File: config.mk
export PLATFORM = ihp-sg13g2
export DESIGN_NAME = activation_pipe
export DESIGN_NICKNAME = d
export VERILOG_FILES = /design/src/rtl/activation_pipe.sv
export SDC_FILE = /design/constraint.sdc
export NUM_CORES = 1
export LEC_CHECK = 0
export BUFFER_PORTS_ARGS = -buffer_cell sg13g2_buf_2
export CORE_ASPECT_RATIO = 1.5
export CORE_MARGIN = 20
export CORE_UTILIZATION = 60
export CTS_BUF_LIST = sg13g2_buf_4 sg13g2_buf_8
export DETAILED_ROUTE_END_ITERATION = 16
export PLACE_DENSITY = 0.79
export RECOVER_POWER = 100
export SLEW_MARGIN = 20
export SYNTH_ARGS = -nofsm -noshare
export SYNTH_HDL_FRONTEND = slang
export SYNTH_SLANG_ARGS = --single-unit
File: constraint.sdc
create_clock -name clk -period 2.63 [get_ports clk]
set_input_delay 0.526 -clock clk [delete_from_list [all_inputs] [get_ports clk]]
set_output_delay 0.526 -clock clk [all_outputs]
set_load 0.02 [all_outputs]
File: src/rtl/activation_pipe.sv
// activation_pipe: 3-stage, LANES-wide PWL sigmoid/tanh/ReLU/identity unit.
// Ports: clk, reset (async, active-low); mode/in_valid/in_ready/in_data/in_tag
// input stream; out_valid/out_ready/out_data/out_tag output stream;
// sat_count/sat_clear saturation-event counter.
module activation_pipe #(
  parameter int INT_WIDTH  = 8,
  parameter int FRAC_WIDTH = 8,
  parameter int WIDTH      = INT_WIDTH + FRAC_WIDTH + 1,
  parameter int LANES      = 4,
  parameter int TAG_WIDTH  = 4,
  parameter int CNT_WIDTH  = 16
) (
  input  logic                   clk,
  input  logic                   reset,
  input  logic [1:0]             mode,
  input  logic                   in_valid,
  output logic                   in_ready,
  input  logic [LANES*WIDTH-1:0] in_data,
  input  logic [TAG_WIDTH-1:0]   in_tag,
  output logic                   out_valid,
  input  logic                   out_ready,
  output logic [LANES*WIDTH-1:0] out_data,
  output logic [TAG_WIDTH-1:0]   out_tag,
  output logic [CNT_WIDTH-1:0]   sat_count,
  input  logic                   sat_clear
);

  localparam logic [1:0] M_SIG  = 2'd0;
  localparam logic [1:0] M_TANH = 2'd1;
  localparam logic [1:0] M_RELU = 2'd2;
  localparam logic [1:0] M_ID   = 2'd3;

  typedef logic signed [WIDTH-1:0] smp_t;
  typedef logic signed [WIDTH+1:0] wide_t;

  localparam longint ONE_L = longint'(1) << FRAC_WIDTH;

  localparam smp_t MAX_V  = smp_t'({1'b0, {(WIDTH-1){1'b1}}});
  localparam smp_t MIN_V  = smp_t'({1'b1, {(WIDTH-1){1'b0}}});
  localparam smp_t ONE    = smp_t'(ONE_L);
  localparam smp_t HALF   = smp_t'(ONE_L >>> 1);
  localparam smp_t C_625  = smp_t'((5 * ONE_L) >>> 3);
  localparam smp_t C_844  = smp_t'((27 * ONE_L) >>> 5);
  localparam smp_t T_2375 = smp_t'((19 * ONE_L) >>> 3);
  localparam smp_t T_5    = smp_t'(5 * ONE_L);
  localparam smp_t T_3P   = smp_t'(3 * ONE_L);
  localparam smp_t T_3N   = smp_t'(-3 * ONE_L);

  localparam logic [CNT_WIDTH-1:0] CNT_MAX = '1;
  localparam int SUM_W = CNT_WIDTH + $clog2(LANES + 1) + 1;

  // Global stall: every stage moves together, bubbles are kept.
  logic en;
  logic acc;

  logic                 v1_q, v1_d;
  logic [1:0]           m1_q, m1_d;
  logic [TAG_WIDTH-1:0] t1_q, t1_d;
  smp_t                 x1_q [LANES];
  smp_t                 x1_d [LANES];
  smp_t                 a1_q [LANES];
  smp_t                 a1_d [LANES];
  logic [LANES-1:0]     n1_q, n1_d;

  logic                 v2_q, v2_d;
  logic [1:0]           m2_q, m2_d;
  logic [TAG_WIDTH-1:0] t2_q, t2_d;
  smp_t                 x2_q [LANES];
  smp_t                 x2_d [LANES];
  smp_t                 s2_q [LANES];
  smp_t                 s2_d [LANES];
  logic [LANES-1:0]     sat2_q, sat2_d;

  logic                   out_valid_q, out_valid_d;
  logic [LANES*WIDTH-1:0] out_data_q, out_data_d;
  logic [TAG_WIDTH-1:0]   out_tag_q, out_tag_d;
  logic [LANES-1:0]       sat3_q, sat3_d;

  logic [CNT_WIDTH-1:0] sat_count_q, sat_count_d;
  logic [SUM_W-1:0]     sum;

  assign en        = out_ready | ~out_valid_q;
  assign in_ready  = reset & en;
  assign acc       = in_valid & in_ready;
  assign out_valid = out_valid_q;
  assign out_data  = out_data_q;
  assign out_tag   = out_tag_q;
  assign sat_count = sat_count_q;

  // S1: argument select (x or saturated 2x) and magnitude.
  always_comb begin
    smp_t x;
    smp_t arg;
    x    = '0;
    arg  = '0;
    v1_d = v1_q;
    m1_d = m1_q;
    t1_d = t1_q;
    n1_d = n1_q;
    for (int i = 0; i < LANES; i++) begin
      x1_d[i] = x1_q[i];
      a1_d[i] = a1_q[i];
    end
    if (en) begin
      v1_d = acc;
      m1_d = mode;
      t1_d = in_tag;
      for (int i = 0; i < LANES; i++) begin
        x = smp_t'(in_data[i*WIDTH +: WIDTH]);
        if (mode != M_TANH) begin
          arg = x;
        end else if (x[WIDTH-1] != x[WIDTH-2]) begin
          // 2x left the WIDTH range
          arg = x[WIDTH-1] ? MIN_V : MAX_V;
        end else begin
          arg = {x[WIDTH-2:0], 1'b0};
        end
        n1_d[i] = arg[WIDTH-1];
        if (arg == MIN_V) begin
          a1_d[i] = MAX_V;
        end else if (arg[WIDTH-1]) begin
          a1_d[i] = -arg;
        end else begin
          a1_d[i] = arg;
        end
        x1_d[i] = x;
      end
    end
  end

  // S2: PWL sigmoid magnitude plus odd symmetry.
  always_comb begin
    smp_t a;
    smp_t p;
    logic big;
    a      = '0;
    p      = '0;
    big    = 1'b0;
    v2_d   = v2_q;
    m2_d   = m2_q;
    t2_d   = t2_q;
    sat2_d = sat2_q;
    for (int i = 0; i < LANES; i++) begin
      x2_d[i] = x2_q[i];
      s2_d[i] = s2_q[i];
    end
    if (en) begin
      v2_d = v1_q;
      m2_d = m1_q;
      t2_d = t1_q;
      for (int i = 0; i < LANES; i++) begin
        a   = a1_q[i];
        big = 1'b0;
        unique case (1'b1)
          (a >= T_5): begin
            p   = ONE;
            big = 1'b1;
          end
          (a >= T_2375 && a < T_5): p = (a >>> 5) + C_844;
          (a >= ONE && a < T_2375): p = (a >>> 3) + C_625;
          default: p = (a >>> 2) + HALF;
        endcase
        s2_d[i] = n1_q[i] ? ONE - p : p;
        // curve saturation only matters for sigmoid/tanh beats
        sat2_d[i] = big & ~m1_q[1];
        x2_d[i] = x1_q[i];
      end
    end
  end

  // S3: per-mode result and final clamp.
  always_comb begin
    wide_t y;
    logic  sat;
    y           = '0;
    sat         = 1'b0;
    out_valid_d = out_valid_q;
    out_data_d  = out_data_q;
    out_tag_d   = out_tag_q;
    sat3_d      = sat3_q;
    if (en) begin
      out_valid_d = v2_q;
      out_tag_d   = t2_q;
      for (int i = 0; i < LANES; i++) begin
        sat = sat2_q[i];
        unique case (m2_q)
          M_SIG:  y = wide_t'(s2_q[i]);
          M_TANH: begin
            y = (wide_t'(s2_q[i]) <<< 1) - wide_t'(ONE);
            if (x2_q[i] >= T_3P) begin
              y   = wide_t'(ONE);
              sat = 1'b1;
            end else if (x2_q[i] <= T_3N) begin
              y   = -wide_t'(ONE);
              sat = 1'b1;
            end
          end
          M_RELU: y = x2_q[i][WIDTH-1] ? '0 : wide_t'(x2_q[i]);
          M_ID:   y = wide_t'(x2_q[i]);
        endcase
        if (y > wide_t'(MAX_V)) begin
          y   = wide_t'(MAX_V);
          sat = 1'b1;
        end else if (y < wide_t'(MIN_V)) begin
          y   = wide_t'(MIN_V);
          sat = 1'b1;
        end
        out_data_d[i*WIDTH +: WIDTH] = y[WIDTH-1:0];
        sat3_d[i] = sat;
      end
    end
  end

  // Saturation counter: clear wins, otherwise add on output acceptance.
  always_comb begin
    sum = SUM_W'(sat_count_q);
    for (int i = 0; i < LANES; i++) begin
      sum = sum + SUM_W'(sat3_q[i]);
    end
    sat_count_d = sat_count_q;
    if (sat_clear) begin
      sat_count_d = '0;
    end else if (out_valid_q & out_ready) begin
      if (sum > SUM_W'(CNT_MAX)) begin
        sat_count_d = CNT_MAX;
      end else begin
        sat_count_d = sum[CNT_WIDTH-1:0];
      end
    end
  end

  always_ff @(posedge clk or negedge reset) begin
    if (!reset) begin
      v1_q        <= 1'b0;
      m1_q        <= '0;
      t1_q        <= '0;
      n1_q        <= '0;
      v2_q        <= 1'b0;
      m2_q        <= '0;
      t2_q        <= '0;
      sat2_q      <= '0;
      out_valid_q <= 1'b0;
      out_data_q  <= '0;
      out_tag_q   <= '0;
      sat3_q      <= '0;
      sat_count_q <= '0;
      for (int i = 0; i < LANES; i++) begin
        x1_q[i] <= '0;
        a1_q[i] <= '0;
        x2_q[i] <= '0;
        s2_q[i] <= '0;
      end
    end else begin
      v1_q        <= v1_d;
      m1_q        <= m1_d;
      t1_q        <= t1_d;
      n1_q        <= n1_d;
      v2_q        <= v2_d;
      m2_q        <= m2_d;
      t2_q        <= t2_d;
      sat2_q      <= sat2_d;
      out_valid_q <= out_valid_d;
      out_data_q  <= out_data_d;
      out_tag_q   <= out_tag_d;
      sat3_q      <= sat3_d;
      sat_count_q <= sat_count_d;
      for (int i = 0; i < LANES; i++) begin
        x1_q[i] <= x1_d[i];
        a1_q[i] <= a1_d[i];
        x2_q[i] <= x2_d[i];
        s2_q[i] <= s2_d[i];
      end
    end
  end

endmodule

==> results.py <==
metrics = {
    "status": {
        "status": "finished clean",
    },
    "clocking": {
        "tritoncts": "done",
        "clock_path_buffers": 3,
        "clk_pin_slew_ns": 0.03,
        "htree_levels": 3,
        "cts.repair.resized": 0,
        "clkLatencyLatePin_ns": 0.31,
        "cts_setup_buffers": 0,
        "root_buffer": "buf_8",
        "clock-sinks": 367,
        "hold_buffers": 0,
        "cts_buffers": 55,
    },
    "yosys": {
        "synth_comb_area_leader": "compound AO/OA/AOI/OAI gates",
        "synth_compound_area_frac": 0.1898,
        "syn_inst": 2576,
        "syn_area_per_cell_um2": 15.46,
        "synth_top_area_share": 0.4516,
        "synth_top_cell_by_area": "dfrbpq_1",
        "synth.most_common_cell": "dfrbpq_1",
        "yosys_warnings": 1,
        "synth-xor-area-share": 0.03281,
        "synth_cell_types": 38,
        "ys.flop_type": "dfrbpq_1",
        "synthSimpleGateAreaFrac": 0.1736,
        "ys_seq_elements": 367,
        "synth_mux_area_frac": 0.06517,
        "syn_area_um2": 39820,
        "seq_area_frac_synth": 0.4516,
        "syn_nets": 2655,
        "synthTopCellsByCount": "dfrbpq_1, o21ai_1, nand2_1, a21oi_1, buf_1",
        "synthTopCellsByArea": "dfrbpq_1, mux2_1, o21ai_1",
    },
    "drt": {
        "routed-via-count": 19160,
        "metal4_length_um": 4065,
        "routed_wl_um": 77260,
        "drt_iter0_markers": 1383,
        "wl_per_cell_um": 27.89,
        "wl_metal3_um": 35430,
        "wl_metal2_um": 37720,
        "antenna_left": 0,
        "drc": 0,
        "drtPass1Iterations": 5,
        "viasPerCell": 6.915,
    },
    "cells_and_area": {
        "nFillCells": 3232,
        "antenna_cells": 0,
        "drive_gt1_frac": 0.05415,
        "fin_area_um2": 41710,
        "multiInputGateArea_um2": 18340,
        "num-nets-final": 2848,
        "synthToLayoutAreaGrowth_pct": 4.762,
        "regArea_um2": 17980,
        "stdcell_count": 2770,
    },
    "worst_setup_path": {
        "path_delay_family": "simple AND/OR/NAND/NOR gates",
        "worstPathRequired_ns": 2.82,
        "slowest_stage": "nor3_1",
        "end_kind": "flip-flop",
        "rr_worst_depth": 7,
        "r2r-end": "a1_q[64]",
        "path_buf_inv": 4,
        "crit_type": "in2reg",
        "r2r_setup_slack_ns": 0.68,
        "crit_chain": "buf_1 -> nand2b_2 -> buf_8 -> buf_4 -> buf_2 -> a22oi_1 -> nand4_1 -> nor3_1 -> a21oi_1 -> o21ai_1 -> a21o_1",
        "worstPathArrival_ns": 2.49,
        "r2r_start": "out_valid",
        "slowest_delay_ns": 0.35,
        "startpoint_type": "input port",
        "critPathMaxFanout": 8,
    },
    "sta": {
        "report.final.slew_viol_count": 0,
        "drv_fanout": 0,
        "max_freq_mhz": 434.8,
        "relSlewSlack": 0.8012,
        "finalSetupTns_ns": 0,
        "setup_viol": 0,
        "fin_crit_sh": 0.8744,
        "rsz0062_at_grt": "no",
        "hold_violations": 0,
        "finClkSkew_ns": 0.01203,
        "final.min_clock_period_ns": 2.300,
        "worst_slew_pin_slew_ns": 0.4986,
    },
    "place": {
        "dp_cells": 2712,
        "portBuffers": 168,
        "place.gp.congestion": 0.5120,
        "postPlaceCellArea_um2": 40600,
        "hpwl_um": 61690,
    },
    "flow_run": {
        "cap_violations": 0,
    },
    "floorplanning": {
        "io_pins": 169,
        "start_util": 0.6124,
        "taps": 0,
        "die_x_um": 250.3,
        "dieHeight_um": 355.5,
        "die_area_um2": 88990,
        "core_area_um2": 65020,
        "fp-row-count": 82,
    },
    "global_route": {
        "grt_max_degree": 9,
        "gr-total-overflow": 0,
        "track_usage": 0.1119,
        "grt_pass1_wl_um": 121600,
        "antenna_found_initial": 0,
        "grt_pass1_vias": 18360,
    },
    "power": {
        "ir_drop_v": 0.005755,
        "cellLeakagePower_nw": 1693,
        "p_per_area_nw_per_um2": 376.6,
    },
    "worst_hold_path": {
        "holdPathEnd": "out_data[66]",
        "hp-class": "reg2reg",
        "hold_depth": 2,
        "min-delay-start": "out_data[66]",
    },
}
[cells by family after synthesis]
group,Yosys count
simple gates,807
compound gates,743
buf+inv,426
flops,367
mux,143
xor+xnor,90
[how the worst max path moves through the flow]
| stage | startpoint | endpoint | depth (start not counted) |
|---|---|---|---|
| floorplan | mode[1] | a1_q[65] | 12 |
| global placement | mode[0] | a1_q[10] | 11 |
| detailed placement | mode[1] | a1_q[40] | 11 |
| CTS | mode[1] | a1_q[40] | 11 |
| global route | mode[0] | a1_q[40] | 10 |
| finish | mode[1] | a1_q[40] | 11 |
[state kept, by name, summed over array words and instances, names as in the netlist, 4 cells and up]
register,cells
t1_q,4
sat2_q,4
sat3_q,4
sat_count,16
x2_q,68
t2_q,4
x1_q,65
out_data,68
s2_q,64
a1_q,56
out_tag,4
[routing by layer]
metal | global-route usage | part of all wire | up-vias
Metal1 | - | - | 9574
Metal2 | 0.2712 | 0.49 | 8820
Metal3 | 0.1820 | 0.46 | 751
Metal4 | 0.002800 | 0.053 | 10
Metal5 | 0 | 0.00052 | -
[cell usage in the layout (no fill, tap or decap), types with 9 or more instances in the layout]
cell,Yosys,routed
buf_1,220,370
dfrbpq_1,367,367
o21ai_1,272,272
nand2_1,249,250
a21oi_1,220,221
nor2_1,181,182
mux2_1,143,143
a22oi_1,117,117
inv_1,111,112
buf_2,56,78
a21o_1,68,69
nor3_1,62,65
a221oi_1,63,63
and2_1,59,59
xnor2_1,58,58
buf_8,11,58
nand3_1,54,54
nor2b_1,41,41
nand2b_1,34,34
xor2_1,32,32
nor4_1,25,25
nand4_1,24,24
or2_1,16,16
and3_1,12,12
or4_1,11,11
and4_1,10,10
nand3b_1,9,9
[power by group]
group	internal, mW	total [mW]	switching [mW]
logic	1.28	3.20	1.92
clock network	1.60	2.92	1.32
registers	8.98	9.59	0.613
[per-stage QoR]
step	worst slack, ns	hold WS, ns	utilization	power [mW]
2_1_floorplan	0.6082	0.2621	-	11.84
3_3_place_gp	0.3333	0.2724	0.6245	12.79
3_5_place_dp	0.2810	0.2757	0.6245	12.93
4_1_cts	0.6163	0.2851	0.6453	15.82
5_1_grt	0.2090	0.2960	0.6415	16.34
6_report	0.3304	0.2807	0.6415	15.71
[worst reg2reg max path, stage delays in order (launching register included)]
cell and delay, ns:
dfrbpq_1 0.23, nor2b_1 0.41, buf_1 0.29, buf_1 0.26, buf_1 0.21, buf_1 0.22, a21oi_1 0.07, a221oi_1 0.14
[area by class of cell]
type,count,area share
Clock buffer,57,0.03223
Multi-Input combinational cell,1783,0.4396
Inverter,112,0.01475
Clock inverter,1,0.0001305
Timing Repair Buffer,450,0.08226
Sequential cell,367,0.4310
(Power assumes the default switching activity.)
